**config.mk**
```make
export PLATFORM = asap7
export DESIGN_NAME = hadamard_fwht_pipe
export DESIGN_NICKNAME = d
export VERILOG_FILES = /design/src/rtl/hadamard_pkg.sv /design/src/rtl/hadamard_bfly_stage.sv /design/src/rtl/hadamard_fwht_pipe.sv
export SDC_FILE = /design/constraint.sdc
export NUM_CORES = 1
export LEC_CHECK = 0
export BUFFER_PORTS_ARGS = -buffer_cell BUFx4_ASAP7_75t_R
export CELL_PAD_IN_SITES_DETAIL_PLACEMENT = 1
export CELL_PAD_IN_SITES_GLOBAL_PLACEMENT = 2
export CORE_ASPECT_RATIO = 1.4
export CORE_MARGIN = 1
export CORE_UTILIZATION = 42
export CORNER = BC
export DETAILED_ROUTE_END_ITERATION = 8
export GPL_TIMING_DRIVEN = 0
export PLACE_DENSITY_LB_ADDON = 0.1
export SLEW_MARGIN = 20
export SYNTH_ARGS = -nofsm -noshare
export SYNTH_HDL_FRONTEND = slang
export SYNTH_HIERARCHICAL = 1
export SYNTH_MINIMUM_KEEP_SIZE = 0
export SYNTH_SLANG_ARGS = --single-unit
```
**constraint.sdc**
```tcl
# times in ps, capacitances in fF
create_clock -name clk -period 640 [get_ports clk]
set_clock_uncertainty 5 [all_clocks]
set_input_delay 128 -clock clk [delete_from_list [all_inputs] [get_ports clk]]
set_output_delay 128 -clock clk [all_outputs]
set_load 1 [all_outputs]
```
**src/rtl/hadamard_pkg.sv**
```systemverilog
// Shared constants and elaboration helpers for the pipelined fast Walsh-Hadamard transform.
package hadamard_pkg;

    localparam int unsigned HAD_MAX_N = 64;

    localparam bit HAD_FWD = 1'b0;
    localparam bit HAD_INV = 1'b1;

    // Ceiling log2; clog2(1) = 0.
    function automatic int unsigned clog2(input int unsigned v);
        int unsigned r;
        r = 0;
        while ((64'(1) << r) < 64'(v)) begin
            r++;
        end
        return r;
    endfunction

    function automatic bit is_pow2(input int unsigned v);
        return (v != 0) && ((v & (v - 1)) == 0);
    endfunction

    // Result width of butterfly stage s fed by dw-bit samples (one bit of growth per stage).
    function automatic int unsigned stage_w(input int unsigned dw, input int unsigned s);
        return dw + s + 1;
    endfunction

endpackage

```
**src/rtl/hadamard_bfly_stage.sv**
```systemverilog
// One FWHT butterfly stage: N/2 add/sub pairs at distance 2^S, then the stage register.
// The last stage also applies the 1/N arithmetic shift for inverse-mode vectors.
module hadamard_bfly_stage
    import hadamard_pkg::*;
#(
    parameter int unsigned N    = 4,
    parameter int unsigned IW   = 9,
    parameter int unsigned S    = 0,
    parameter bit          LAST = 1'b0
) (
    input  logic                clk,
    input  logic                rst,
    input  logic                en,
    input  logic                in_valid,
    input  logic                in_inv,
    input  logic [N*IW-1:0]     x_in,
    output logic                out_valid,
    output logic                out_inv,
    output logic [N*(IW+1)-1:0] y_out
);

    localparam int unsigned OWS  = stage_w(IW - S, S);
    localparam int unsigned SPAN = int'(1) << S;
    localparam int unsigned SH   = S + 1;

    logic [N*OWS-1:0] bfly_c;
    logic [N*OWS-1:0] next_c;

    // Pair p covers lower index LO (bit S clear) and upper index LO+2^S.
    for (genvar p = 0; p < N / 2; p++) begin : g_bfly
        localparam int unsigned PU = int'(p);
        localparam int unsigned LO = ((PU / SPAN) * 2 * SPAN) + (PU % SPAN);
        localparam int unsigned HI = LO + SPAN;

        logic signed [OWS-1:0] a;
        logic signed [OWS-1:0] b;

        assign a = {x_in[LO*IW + IW - 1], x_in[LO*IW +: IW]};
        assign b = {x_in[HI*IW + IW - 1], x_in[HI*IW +: IW]};

        assign bfly_c[LO*OWS +: OWS] = a + b;
        assign bfly_c[HI*OWS +: OWS] = a - b;
    end

    if (LAST) begin : g_inv
        // After the final stage every sum carries a factor of N = 2^(S+1); floor-divide it out.
        for (genvar k = 0; k < N; k++) begin : g_shift
            logic signed [OWS-1:0] sum;
            assign sum = bfly_c[k*OWS +: OWS];
            assign next_c[k*OWS +: OWS] = (in_inv == HAD_INV) ? (sum >>> SH) : sum;
        end
    end else begin : g_pass
        assign next_c = bfly_c;
    end

    // Bubbles load zero data so an idle output bus reads as zero.
    always_ff @(posedge clk) begin
        if (rst) begin
            out_valid <= 1'b0;
            out_inv   <= HAD_FWD;
            y_out     <= '0;
        end else if (en) begin
            out_valid <= in_valid;
            out_inv   <= in_valid ? in_inv : HAD_FWD;
            y_out     <= in_valid ? next_c : '0;
        end
    end

endmodule

```
**src/rtl/hadamard_fwht_pipe.sv**
```systemverilog
// N-point Sylvester-order fast Walsh-Hadamard transform, one butterfly stage per register,
// one vector per cycle, global stall on output back-pressure.
module hadamard_fwht_pipe
    import hadamard_pkg::*;
#(
    parameter  int unsigned N     = 4,
    parameter  int unsigned DW    = 9,
    localparam int unsigned LOG2N = clog2(N),
    localparam int unsigned OW    = DW + LOG2N
) (
    input  logic              clk,
    input  logic              rst,
    input  logic              in_valid,
    output logic              in_ready,
    input  logic              in_inv,
    input  logic [N*DW-1:0]   x_in,
    output logic              out_valid,
    input  logic              out_ready,
    output logic [N*OW-1:0]   y_out
);

    if ((N < 2) || (N > HAD_MAX_N) || !is_pow2(N)) begin : g_bad_n
        $error("hadamard_fwht_pipe: N=%0d must be a power of two in 2..%0d", N, HAD_MAX_N);
    end

    logic en;

    // All stages advance together whenever the output slot is free or being drained.
    assign en       = !rst && (out_ready || !out_valid);
    assign in_ready = en;

    for (genvar s = 0; s < LOG2N; s++) begin : g_stage
        localparam int unsigned IW = DW + s;

        logic                v;
        logic                inv;
        logic [N*(IW+1)-1:0] d;

        if (s == 0) begin : g_first
            hadamard_bfly_stage #(
                .N    (N),
                .IW   (IW),
                .S    (0),
                .LAST (LOG2N == 1)
            ) u_stage (
                .clk       (clk),
                .rst       (rst),
                .en        (en),
                .in_valid  (in_valid),
                .in_inv    (in_inv),
                .x_in      (x_in),
                .out_valid (v),
                .out_inv   (inv),
                .y_out     (d)
            );
        end else begin : g_next
            hadamard_bfly_stage #(
                .N    (N),
                .IW   (IW),
                .S    (s),
                .LAST (s == LOG2N - 1)
            ) u_stage (
                .clk       (clk),
                .rst       (rst),
                .en        (en),
                .in_valid  (g_stage[s-1].v),
                .in_inv    (g_stage[s-1].inv),
                .x_in      (g_stage[s-1].d),
                .out_valid (v),
                .out_inv   (inv),
                .y_out     (d)
            );
        end
    end

    assign out_valid = g_stage[LOG2N-1].v;
    assign y_out     = g_stage[LOG2N-1].d;

    // The mode tag has already been consumed by the final shift.
    logic unused_last_inv;
    assign unused_last_inv = g_stage[LOG2N-1].inv;

endmodule

```
Word-level counts from Yosys, hierarchy flattened
Index checks and enable logic that the tools add are counted.
- register bits: 87
- logic and storage cells: 24
- add/subtract/negate cells: 8
- muxes and demuxes: 7
- reductions and logical operators: 4
- operators by type and width (operator ; number):
    $mux 44 ; 1
    $mux 10 ; 4
    $mux 40 ; 1
    $add 10x10->11 ; 2
    $sub 10x10->11 ; 2
    $add 9x9->10 ; 2
    $sub 9x9->10 ; 2
    $logic_not 1->1 ; 2
    $logic_and 1x1->1 ; 1
    $logic_or 1x1->1 ; 1
    $mux 1 ; 1

Longest topological paths before layout
Gate-level depths: netlist of the first run.
- depth in word-level cells: 3
- mapped depth: 13

Modules after synthesis
The synthesis of the first run kept the hierarchy.
- by module, submodules not included (module ; times used ; cells each ; area each (um^2) ; sequential area each (um^2)):
    hadamard_bfly_stage at g_stage[1].g_next.u_stage ; 1 ; 512 ; 61.600 ; 13.414
    hadamard_bfly_stage at g_stage[0].g_first.u_stage ; 1 ; 369 ; 45.533 ; 11.664
    hadamard_fwht_pipe ; 1 ; 2 ; 0.175 ; 0.000

Worst setup path after synthesis of the first run
No wires, ideal clock.
- kind: register to register
- from: register g_stage[0].g_first.u_stage.y_out[30]
- to: register g_stage[1].g_next.u_stage.y_out[42]
- library setup time: 15.1 ps
- data arrival time: 309.2 ps
- required time: 619.9 ps
- path slack: 310.7 ps
- stages on the path, launching flop included: 13
- path buffers: 1
- path through: DFFHQNx1 INVx1 BUFx2 INVx1 OR3x1 AO222x2 AO221x1 OA211x2 MAJx2 OAI21x1 FAx1 OA211x2 OA21x2
- word-level cells in the longest chain between the ends: 3
- ends and longest elaborated chain (element ; line ; source):
    start: declaration ; hadamard_bfly_stage.sv:19 ; output logic [N*(IW+1)-1:0] y_out
    start signal: assignment ; hadamard_bfly_stage.sv:65 ; y_out <= in_valid ? next_c : '0;
    $sub 10x10->11 ; hadamard_bfly_stage.sv:42 ; assign bfly_c[HI*OWS +: OWS] = a - b;
    $mux 10 ; hadamard_bfly_stage.sv:50 ; assign next_c[k*OWS +: OWS] = (in_inv == HAD_INV) ? (sum >>> SH) : sum;
    $mux 44 ; hadamard_bfly_stage.sv:65 ;
    end signal: assignment ; hadamard_bfly_stage.sv:65 ;
    end: declaration ; hadamard_bfly_stage.sv:19 ;
No other way between the ends.
A chain may end at the register's enable or synchronous reset.

Worst setup path after layout of the first run
Same ends and word-level chain as after synthesis.

==> results of run 1 <==
[final cells by class]
type | instances | share of cell area
timing repair buffer | 78 | 0.06617
inverter | 161 | 0.05927
clock buffer | 11 | 0.009211
sequential | 85 | 0.2060
clock inverter | 5 | 0.003515
multi-input combinational | 580 | 0.5819
buffer | 53 | 0.04048
tap | 138 | 0.03345
[metal layers]
layer	vias up	global-route usage	routed length, µm
M2	4314	0.1809	906
M6	0	0	0
M4	39	0.01638	101
M7	-	0	0
M5	0	0.02043	49
M3	242	0.2241	1394
M1	3131	-	-
[where the power goes]
part	leakage (nW)	internal (mW)	total, mW	switching (mW)
combinational	66.8	0.139	0.270	0.131
sequential	13.9	0.215	0.220	0.00453
clock	1.13	0.0445	0.121	0.0763
[path summary, 6_finish.rpt]
check | to | slack, ps | cells after the start
setup / recovery | g_stage[1].g_next.u_stage/y_out[42]$_SDFFE_PP0P_ | 290 | 12
setup reg to reg | g_stage[1].g_next.u_stage/y_out[42]$_SDFFE_PP0P_ | 290 | 12
hold reg to reg | g_stage[1].g_next.u_stage/out_valid$_SDFFE_PP0P_ | 31 | 1
hold / removal | g_stage[1].g_next.u_stage/out_valid$_SDFFE_PP0P_ | 31 | 1
[worst reg2reg max path, stage delays in order (launching register included)]
cell	delay (ps)
DFFHQNx1	36
INVx1	26
BUFx2	27
INVx1	14
OR3x1	24
AO222x2	32
AO221x1	21
OA211x2	35
MAJx2	24
OAI21x1	11
FAx1	46
OA211x2	28
OA21x2	15
[registers in the layout, summed over array words and instances (netlist names)]
| register | count |
|---|---|
| g_stage.g_first.u_stage/y_out | 38 |
| g_stage.g_first.u_stage/out_inv | 1 |
| g_stage.g_next.u_stage/y_out | 44 |
| g_stage.g_first.u_stage/out_valid | 1 |
| g_stage.g_next.u_stage/out_valid | 1 |
[stage by stage]
step / cell area, µm² / power (mW)
after global placement: 118.8 / 0.4973
after detailed placement: 118.8 / 0.4989
after global routing: 120.3 / 0.6281
final: 120.3 / 0.6103
after CTS: 120.3 / 0.6133
after floorplan: 106.8 / 0.4503
==> key figures, run 1 <==
Placement
  – Port buffer count: 78
  – Gp weighted congestion: 0.5706
  – DP HPWL: 2091 µm
  – Pre-CTS setup slack: 286.0 ps
  – Number of placed cells counting well taps: 1095

Setup path
  – Worst r2r src: g_stage[0].g_first.u_stage/y_out[30]$_SDFFE_PP0P_
  – Crit path buf inv count: 3
  – Critical path fanouts, max: 9
  – CP arrival: 388 ps
  – CP Class: register to register
  – Data required, critical path: 678 ps
  – CP cell instances: INVx1, BUFx2, INVx1, OR3x1, AO222x2, AO221x1, OA211x2, MAJx2, OAI21x1, FAx1, OA211x2, OA21x2
  – Top Family by Delay on Critical Path: compound AO/OA/AOI/OAI gates
  – Worst path slowest cell: FAx1
  – Crit path launch type: register
  – CP startpoint: g_stage[0].g_first.u_stage/y_out[30]$_SDFFE_PP0P_
  – CP endpoint kind: register
  – Max incr delay on CP: 46 ps

STA
  – Post-route clock period utilization: 0.5468
  – Fin. Hold Viols: 0
  – Worst slew pin tran: 65.30 ps
  – Unrepaired setup endpoints after global routing: no
  – Final setup fails: 0
  – Setup TNS: 0 ps
  – Max-slew violation count: 0
  – Post-route worst setup slack: 290.0 ps
  – Max Freq: 2857 MHz
  – Hold Slack: 30.62 ps
  – Min Tclk post-route: 350.0 ps
  – Slew HR: 0.7959

Finish
  – Layout net count: 1021
  – Area of the multi-input gates: 70.00 µm²
  – Register Area: 24.79 µm²
  – Leading cell types in the layout, fill and taps excluded: INVx1 (156), BUFx4 (87), DFFHQNx1 (85)
  – Fin util: 0.4802
  – Syn-to-layout area delta: 12.66%
  – Commonest non-fill, non-tap cell in the layout: INVx1
  – Layout cell share with drive strength beyond 1: 0.4481
  – Final Instance Count excl. Fillers: 1111
  – FILL cells: 1735
  – Diodes inserted: 0

Power
  – PD cells: 5073 mW/mm²
  – Static Leak: 81.80 nW
  – Worst vdd ir: 0.001170 V

Floorplan
  – Die H: 20.87 µm
  – Die X: 15.48 µm
  – Top-Level Pins: 87
  – Core Rows: 69
  – Die area: 322.9 µm²
  – Core Area: 250.5 µm²
  – Initial Util: 0.4263

Job
  – Number of max-cap violations: 0

Clock tree
  – Max clock buf depth: 2
  – Worst-Skew Late Latency: 50 ps
  – CTS resizes: 0
  – Post-CTS Setup Bufs: 0
  – Clock Sinks: 85
  – Clock transition at the registers of the reported paths: 22 ps
  – Total CTS buffers: 9
  – CTS H-tree lvls: 3
  – Clk root buf: BUFx4
  – Post-CTS Hold Buffers: 0
  – CTS tree: done

Detailed routing
  – DRT Pass-1 Iters: 4
  – WL per Instance: 2.207 µm
  – Remaining antenna violation count: 0
  – DRC Markers: 0
  – DRT iter0 DRCs: 173
  – Detailed-route via count: 7726
  – Routed WL: 2452 µm
  – Vias per cell: 6.954

Synth
  – Post-synthesis cell count: 879
  – Syn avg cell area: 0.1215 µm²
  – Ys Warns: 34
  – Synthesized area: 106.8 µm²
  – Net Count, Synth: 932

Global routing
  – GRT Overall Usage: 0.09270
  – Vias in the first global route: 7381
  – First-pass GRT wire length: 3820 µm
  – Largest net degree at the start of global routing: 15
  – Total gr overflow: 0

Worst hold path
  – Hold Path Class: register to register
  – Min-delay src: g_stage[1].g_next.u_stage/out_valid$_SDFFE_PP0P_

Outcome
  – Outcome: completed
No activity file was read; power rests on OpenSTA's default activity.
==> run 2, diff against run 1 <==
--- a/config.mk
+++ b/config.mk
@@ -5,12 +5,13 @@
 export SDC_FILE = /design/constraint.sdc
 export NUM_CORES = 1
 export LEC_CHECK = 0
+export ABC_AREA = 1
 export BUFFER_PORTS_ARGS = -buffer_cell BUFx4_ASAP7_75t_R
 export CELL_PAD_IN_SITES_DETAIL_PLACEMENT = 1
 export CELL_PAD_IN_SITES_GLOBAL_PLACEMENT = 2
 export CORE_ASPECT_RATIO = 1.4
 export CORE_MARGIN = 1
-export CORE_UTILIZATION = 42
+export CORE_UTILIZATION = 34
 export CORNER = BC
 export DETAILED_ROUTE_END_ITERATION = 8
 export GPL_TIMING_DRIVEN = 0
==> constraint.sdc (replaced) <==
# times in ps, capacitances in fF
create_clock -name clk -period 310 [get_ports clk]
set_clock_uncertainty 5 [all_clocks]
set_input_delay 62 -clock clk [delete_from_list [all_inputs] [get_ports clk]]
set_output_delay 62 -clock clk [all_outputs]
set_load 1 [all_outputs]
==> run 2 against run 1 <==
  * Final cell count grew 17%
  * Critical path depth grew 4
  * Routed wire length increased by 2.8%
  * Setup slack got worse by 280 ps
  * Clock power increased to 3.0 times the previous value
  * Non-clock buffer count fell by 5
  * Fmax increased by 17%
  * Sequential power is 110% higher
  * Design area grew 7.6%
  * Critical endpoint is now g_stage[1].g_next.u_stage/y_out[9]$_SDFFE_PP0P_
==> key figures, run 2 <==
Synth
  – Net Count, Synth: 1098 (was 932)
  – Ys Warns: 34 (unchanged)
  – Post-synthesis cell count: 1045 (was 879)
  – Syn avg cell area: 0.1086 µm² (was 0.1215 µm²)
  – Synthesized area: 113.5 µm² (was 106.8 µm²)

Setup path
  – Critical path fanouts, max: 5 (was 9)
  – Data required, critical path: 339 ps (was 678 ps)
  – CP arrival: 327 ps (was 388 ps)
  – CP endpoint kind: register (unchanged)
  – Crit path launch type: register (unchanged)
  – CP Class: register to register (unchanged)

Clock tree
  – Max clock buf depth: 2 (unchanged)
  – CTS tree: done (unchanged)
  – CTS H-tree lvls: 3 (unchanged)
  – Clk root buf: BUFx8 (was BUFx4)
  – Worst-Skew Late Latency: 43 ps (was 50 ps)
  – Clock transition at the registers of the reported paths: 14 ps (was 22 ps)
  – Post-CTS Hold Buffers: 0 (unchanged)
  – Clock Sinks: 85 (unchanged)
  – Total CTS buffers: 9 (unchanged)

Power
  – Worst vdd ir: 0.004300 V (was 0.001170 V)
  – PD cells: 10580 mW/mm² (was 5073 mW/mm²)
  – Total Power: 1.368 mW (was 610.3 µW)
  – Static Leak: 84.23 nW (was 81.80 nW)

Global routing
  – Vias in the first global route: 7746 (was 7381)
  – Largest net degree at the start of global routing: 14 (was 15)
  – First-pass GRT wire length: 4027 µm (was 3820 µm)
  – M3 Use GR: 0.1781 (was 0.2241)
  – M2 usage: 0.1583 (was 0.1809)
  – Global route hottest layer: M3 (unchanged)
  – M4 usage: 0.01394 (was 0.01638)
  – Total gr overflow: 0 (unchanged)
  – GRT Overall Usage: 0.07779 (was 0.09270)

STA
  – Hold Slack: 36.61 ps (was 30.62 ps)
  – Max Freq: 3356 MHz (was 2857 MHz)
  – Post-route clock period utilization: 0.9613 (was 0.5468)
  – Final setup fails: 0 (unchanged)
  – Min Tclk post-route: 298.0 ps (was 350.0 ps)
  – Post-route worst setup slack: 12.00 ps (was 290.0 ps)
  – Fin. Hold Viols: 0 (unchanged)
  – Slew HR: 0.7972 (was 0.7959)
  – Max-slew violation count: 0 (unchanged)
  – Setup TNS: 0 ps (unchanged)
  – Worst slew pin tran: 64.91 ps (was 65.30 ps)

Floorplan
  – Top-Level Pins: 87 (unchanged)
  – Core Rows: 79 (was 69)
  – Initial Util: 0.3458 (was 0.4263)
  – Die H: 23.62 µm (was 20.87 µm)
  – Core Area: 328.3 µm² (was 250.5 µm²)
  – Die X: 17.44 µm (was 15.48 µm)
  – Die area: 412.0 µm² (was 322.9 µm²)

Detailed routing
  – Vias per cell: 5.924 (was 6.954)
  – DRT Pass-1 Iters: 3 (was 4)
  – DRC Markers: 0 (unchanged)
  – WL per Instance: 1.933 µm (was 2.207 µm)
  – Routed WL: 2521 µm (was 2452 µm)
  – M3 WL: 1393 µm (was 1394 µm)
  – Routed M2 length: 971 µm (was 906 µm)
  – Routed wl M4: 93 µm (was 101 µm)
  – Detailed-route via count: 7725 (was 7726)
  – Remaining antenna violation count: 0 (unchanged)
  – DRT iter0 DRCs: 72 (was 173)

Finish
  – Leading cell types in the layout, fill and taps excluded: INVx1 (202), NAND2x1 (137), AOI21x1 (120) (was INVx1 (156), BUFx4 (87), DFFHQNx1 (85))
  – Max reg flops: 44 (unchanged)
  – Fin util: 0.3941 (was 0.4802)
  – Commonest non-fill, non-tap cell in the layout: INVx1 (unchanged)
  – Largest reg by FF count: g_stage.g_next.u_stage/y_out (unchanged)
  – Layout net count: 1195 (was 1021)
  – Syn-to-layout area delta: 13.97% (was 12.66%)
  – Layout cell share with drive strength beyond 1: 0.2967 (was 0.4481)
  – Diodes inserted: 0 (unchanged)
  – Largest regs: g_stage.g_next.u_stage/y_out x44, g_stage.g_first.u_stage/y_out x38 (unchanged)

Placement
  – Port buffer count: 76 (was 78)
  – Pre-CTS setup slack: -6.089 ps (was 286.0 ps)
  – DP HPWL: 2279 µm (was 2091 µm)
  – Gp weighted congestion: 0.5874 (was 0.5706)

Job
  – Number of max-cap violations: 0 (unchanged)

Worst hold path
  – Hold Path Class: register to register (unchanged)

Outcome
  – Outcome: completed (unchanged)
==> run 2: final cells by class <==
type	instances	area, µm²
Timing Repair Buffer	86	8.631
Clock inverter	2	0.1458
Buffer	40	3.776
Fill cell	2200	198.9
Inverter	219	9.900
Multi-Input combinational cell	701	75.10
Clock buffer	13	2.435
Tap cell	158	4.607
Sequential cell	85	24.79
==> run 2: worst paths after layout <==
| path | end | slack, ps | cells past startpoint | from |
|---|---|---|---|---|
| max | g_stage[1].g_next.u_stage/y_out[9]$_SDFFE_PP0P_ | 12 | 16 | g_stage[0].g_first.u_stage/y_out[4]$_SDFFE_PP0P_ |
| min reg2reg | g_stage[1].g_next.u_stage/y_out[20]$_SDFFE_PP0P_ | 37 | 1 | g_stage[1].g_next.u_stage/y_out[20]$_SDFFE_PP0P_ |
| max reg2reg | g_stage[1].g_next.u_stage/y_out[9]$_SDFFE_PP0P_ | 12 | 16 | g_stage[0].g_first.u_stage/y_out[4]$_SDFFE_PP0P_ |
| min | g_stage[1].g_next.u_stage/y_out[20]$_SDFFE_PP0P_ | 37 | 1 | g_stage[1].g_next.u_stage/y_out[20]$_SDFFE_PP0P_ |
==> run 2: layer usage <==
layer	up-vias	part of all wire
M5	0	0.025
M4	42	0.037
M2	4113	0.39
M3	163	0.55
M1	3407	-
M7	-	0
M6	0	0
==> run 2: stage by stage <==
| step | std cells | instance area (µm²) |
|---|---|---|
| 2_1_floorplan | 1045 | 113.5 |
| 4_1_cts | 1296 | 128.6 |
| 3_3_place_gp | 1279 | 125.9 |
| 6_report | 1304 | 129.4 |
| 5_1_grt | 1304 | 129.4 |
| 3_5_place_dp | 1279 | 125.9 |
==> run 2: where the power goes <==
group          internal, mW  switching, mW  total (mW)  leakage, nW
clock network         0.211          0.151       0.362         2.28
registers             0.443        0.00866       0.452         13.9
logic                 0.235          0.320       0.555         68.1
total                 0.889          0.479        1.37         84.2
==> run 2: critical path, cell delays in order, from the launching register on <==
cell and delay, ps:
DFFHQNx1 44, INVx2 10, INVx2 9, AND2x4 16, NOR2x2 12, OA21x2 20, OAI21x1 11, NAND2x1 16
NAND2x1 11, AO21x1 17, AND2x2 16, FAx1 33, BUFx3 18, NOR2x1 7, OA21x2 17, AO21x1 11
AND2x2 14
==> run 2: repair_timing <==
item	CTS	global route
setup endpoints to repair	1	1
resized for setup	0	3
setup buffers	2	8
pin swaps	1	3
==> run 3, diff against run 2 <==
--- a/config.mk
+++ b/config.mk
@@ -16,6 +16,7 @@
 export DETAILED_ROUTE_END_ITERATION = 8
 export GPL_TIMING_DRIVEN = 0
 export PLACE_DENSITY_LB_ADDON = 0.1
+export SETUP_SLACK_MARGIN = 15.0
 export SLEW_MARGIN = 20
 export SYNTH_ARGS = -nofsm -noshare
 export SYNTH_HDL_FRONTEND = slang
==> run 3 against run 2 <==
  * Count of clock-buffer cells in the layout did not move
  * Die area did not move
  * Clock power is essentially flat
  * Largest cell class unchanged
  * Highest routed layer unchanged
==> key figures, run 3 (same netlist as run 2, synthesis figures left out) <==
Outcome
  – Outcome: completed (unchanged)

Detailed routing
  – DRC Markers: 0 (unchanged)
  – Remaining antenna violation count: 0 (unchanged)
  – Routed WL: 2527 µm (was 2521 µm)
  – DRT Pass-1 Iters: 3 (unchanged)
  – Vias per cell: 5.981 (was 5.924)
  – Detailed-route via count: 7829 (was 7725)
  – WL per Instance: 1.930 µm (was 1.933 µm)
  – DRT iter0 DRCs: 69 (was 72)

Setup path
  – Data required, critical path: 339 ps (about the same)
  – CP arrival: 322 ps (was 327 ps)
  – Crit path launch type: register (unchanged)
  – Critical path fanouts, max: 5 (unchanged)
  – CP Class: register to register (unchanged)
  – CP endpoint kind: register (unchanged)

Finish
  – Diodes inserted: 0 (unchanged)
  – Largest regs: g_stage.g_next.u_stage/y_out x44, g_stage.g_first.u_stage/y_out x38 (unchanged)
  – Fin util: 0.3958 (was 0.3941)
  – Largest reg by FF count: g_stage.g_next.u_stage/y_out (unchanged)
  – Max reg flops: 44 (unchanged)
  – Syn-to-layout area delta: 14.45% (was 13.97%)
  – Post-layout instance area: 129.9 µm² (was 129.4 µm²)
  – Layout cell share with drive strength beyond 1: 0.3032 (was 0.2967)
  – Commonest non-fill, non-tap cell in the layout: INVx1 (unchanged)
  – Leading cell types in the layout, fill and taps excluded: INVx1 (199), NAND2x1 (136), AOI21x1 (120) (was INVx1 (202), NAND2x1 (137), AOI21x1 (120))
  – Layout net count: 1200 (was 1195)
  – FILL cells: 2204 (was 2200)

STA
  – Post-route worst setup slack: 17.69 ps (was 12.00 ps)
  – Fin. Hold Viols: 0 (unchanged)
  – Max Freq: 3421 MHz (was 3356 MHz)
  – Min Tclk post-route: 292.3 ps (was 298.0 ps)
  – Hold Slack: 36.61 ps (unchanged)
  – Worst slew pin tran: 65.59 ps (was 64.91 ps)
  – Final setup fails: 0 (unchanged)
  – Post-route clock period utilization: 0.9429 (was 0.9613)
  – Slew HR: 0.7950 (was 0.7972)
  – Max-slew violation count: 0 (unchanged)
  – Unrepaired setup endpoints after global routing: yes

Placement
  – Dpl cell area: 125.9 µm² (unchanged)
  – Pre-CTS setup slack: -6.089 ps (unchanged)
  – Gp weighted congestion: 0.5874 (unchanged)
  – DP HPWL: 2279 µm (unchanged)
  – Port buffer count: 76 (unchanged)

Global routing
  – First-pass GRT wire length: 4035 µm (was 4027 µm)
  – Total gr overflow: 0 (unchanged)
  – Largest net degree at the start of global routing: 14 (unchanged)
  – Vias in the first global route: 7779 (was 7746)
  – GRT Overall Usage: 0.07787 (was 0.07779)

Worst hold path
  – Hold Path Class: register to register (unchanged)

Clock tree
  – Clock transition at the registers of the reported paths: 14 ps (about the same)
  – Total CTS buffers: 9 (unchanged)
  – Worst-Skew Late Latency: 43 ps (about the same)
  – Clock Sinks: 85 (unchanged)
  – CTS H-tree lvls: 3 (unchanged)
  – Post-CTS Hold Buffers: 0 (unchanged)
  – Clk root buf: BUFx8 (unchanged)
  – Max clock buf depth: 2 (unchanged)
  – CTS tree: done (unchanged)

Floorplan
  – Top-Level Pins: 87 (unchanged)
  – Core Rows: 79 (unchanged)
  – Initial Util: 0.3458 (unchanged)
  – Die area: 412.0 µm² (unchanged)
  – Die X: 17.44 µm (unchanged)
  – Die H: 23.62 µm (unchanged)
  – Core Area: 328.3 µm² (unchanged)

Power
  – Static Leak: 84.94 nW (was 84.23 nW)
  – Worst vdd ir: 0.004304 V (was 0.004300 V)
  – PD cells: 10580 mW/mm² (about the same)

Job
  – Number of max-cap violations: 0 (unchanged)
-- run 3: through the flow --
| stage | power (mW) | cells | TNS (ps) |
|---|---|---|---|
| after floorplan | 0.9264 | 1045 | 0 |
| after global placement | 1.017 | 1279 | -6.073 |
| after detailed placement | 1.020 | 1279 | -6.089 |
| after CTS | 1.382 | 1304 | 0 |
| after global routing | 1.427 | 1309 | 0 |
| final | 1.375 | 1309 | 0 |
-- run 3: where the power goes --
part	leakage [nW]	total (mW)	internal, mW	switching, mW
sequential	13.9	0.452	0.443	0.00878
combinational	68.8	0.561	0.239	0.322
clock	2.28	0.362	0.211	0.151
-- run 3: final timing paths --
kind,slack [ps],start,cells after the start,to
hold / removal,37,g_stage[1].g_next.u_stage/y_out[20]$_SDFFE_PP0P_,1,g_stage[1].g_next.u_stage/y_out[20]$_SDFFE_PP0P_
setup / recovery,18,g_stage[0].g_first.u_stage/y_out[4]$_SDFFE_PP0P_,16,g_stage[1].g_next.u_stage/y_out[9]$_SDFFE_PP0P_
hold reg to reg,37,g_stage[1].g_next.u_stage/y_out[20]$_SDFFE_PP0P_,1,g_stage[1].g_next.u_stage/y_out[20]$_SDFFE_PP0P_
setup reg to reg,18,g_stage[0].g_first.u_stage/y_out[4]$_SDFFE_PP0P_,16,g_stage[1].g_next.u_stage/y_out[9]$_SDFFE_PP0P_
-- run 3: routing by layer --
metal | wire length (µm) | up-vias | global-route usage
M1 | - | 3416 | -
M2 | 971 | 4192 | 0.1579
M3 | 1396 | 173 | 0.1787
M4 | 95 | 48 | 0.01394
M5 | 64 | 0 | 0.02290
M6 | 0 | 0 | 0
M7 | 0 | - | 0
-- run 3: worst max-delay path, stage by stage, from the launching register on --
cell      delay [ps]
DFFHQNx1          44
INVx2             10
INVx2              9
AND2x4            16
NOR2x2            13
OA21x2            20
OAI21x1           10
NAND2x1           13
NAND2x1           10
AO21x1            15
AND2x2            16
FAx1              33
BUFx3             18
NOR2x1             8
OA21x2            17
AO21x1            11
AND2x2            14
-- run 3: timing repair --
| action | 4_1_cts | 5_1_grt |
|---|---|---|
| cloned | 0 | 0 |
| endpoints found under the setup margin | 2 | 5 |
| pin swaps | 7 | 10 |
| setup buffers | 10 | 5 |
| resized for setup | 3 | 4 |
-- run 3: cell type report --
| cell class | instances | area [µm²] | area share |
|---|---|---|---|
| Clock inverter | 2 | 0.1458 | 0.001122 |
| Buffer | 40 | 3.776 | 0.02907 |
| Multi-Input combinational cell | 701 | 75.16 | 0.5785 |
| Clock buffer | 13 | 2.435 | 0.01874 |
| Inverter | 219 | 9.944 | 0.07653 |
| Sequential cell | 85 | 24.79 | 0.1908 |
| Timing Repair Buffer | 91 | 9.069 | 0.06980 |
| Tap cell | 158 | 4.607 | 0.03546 |
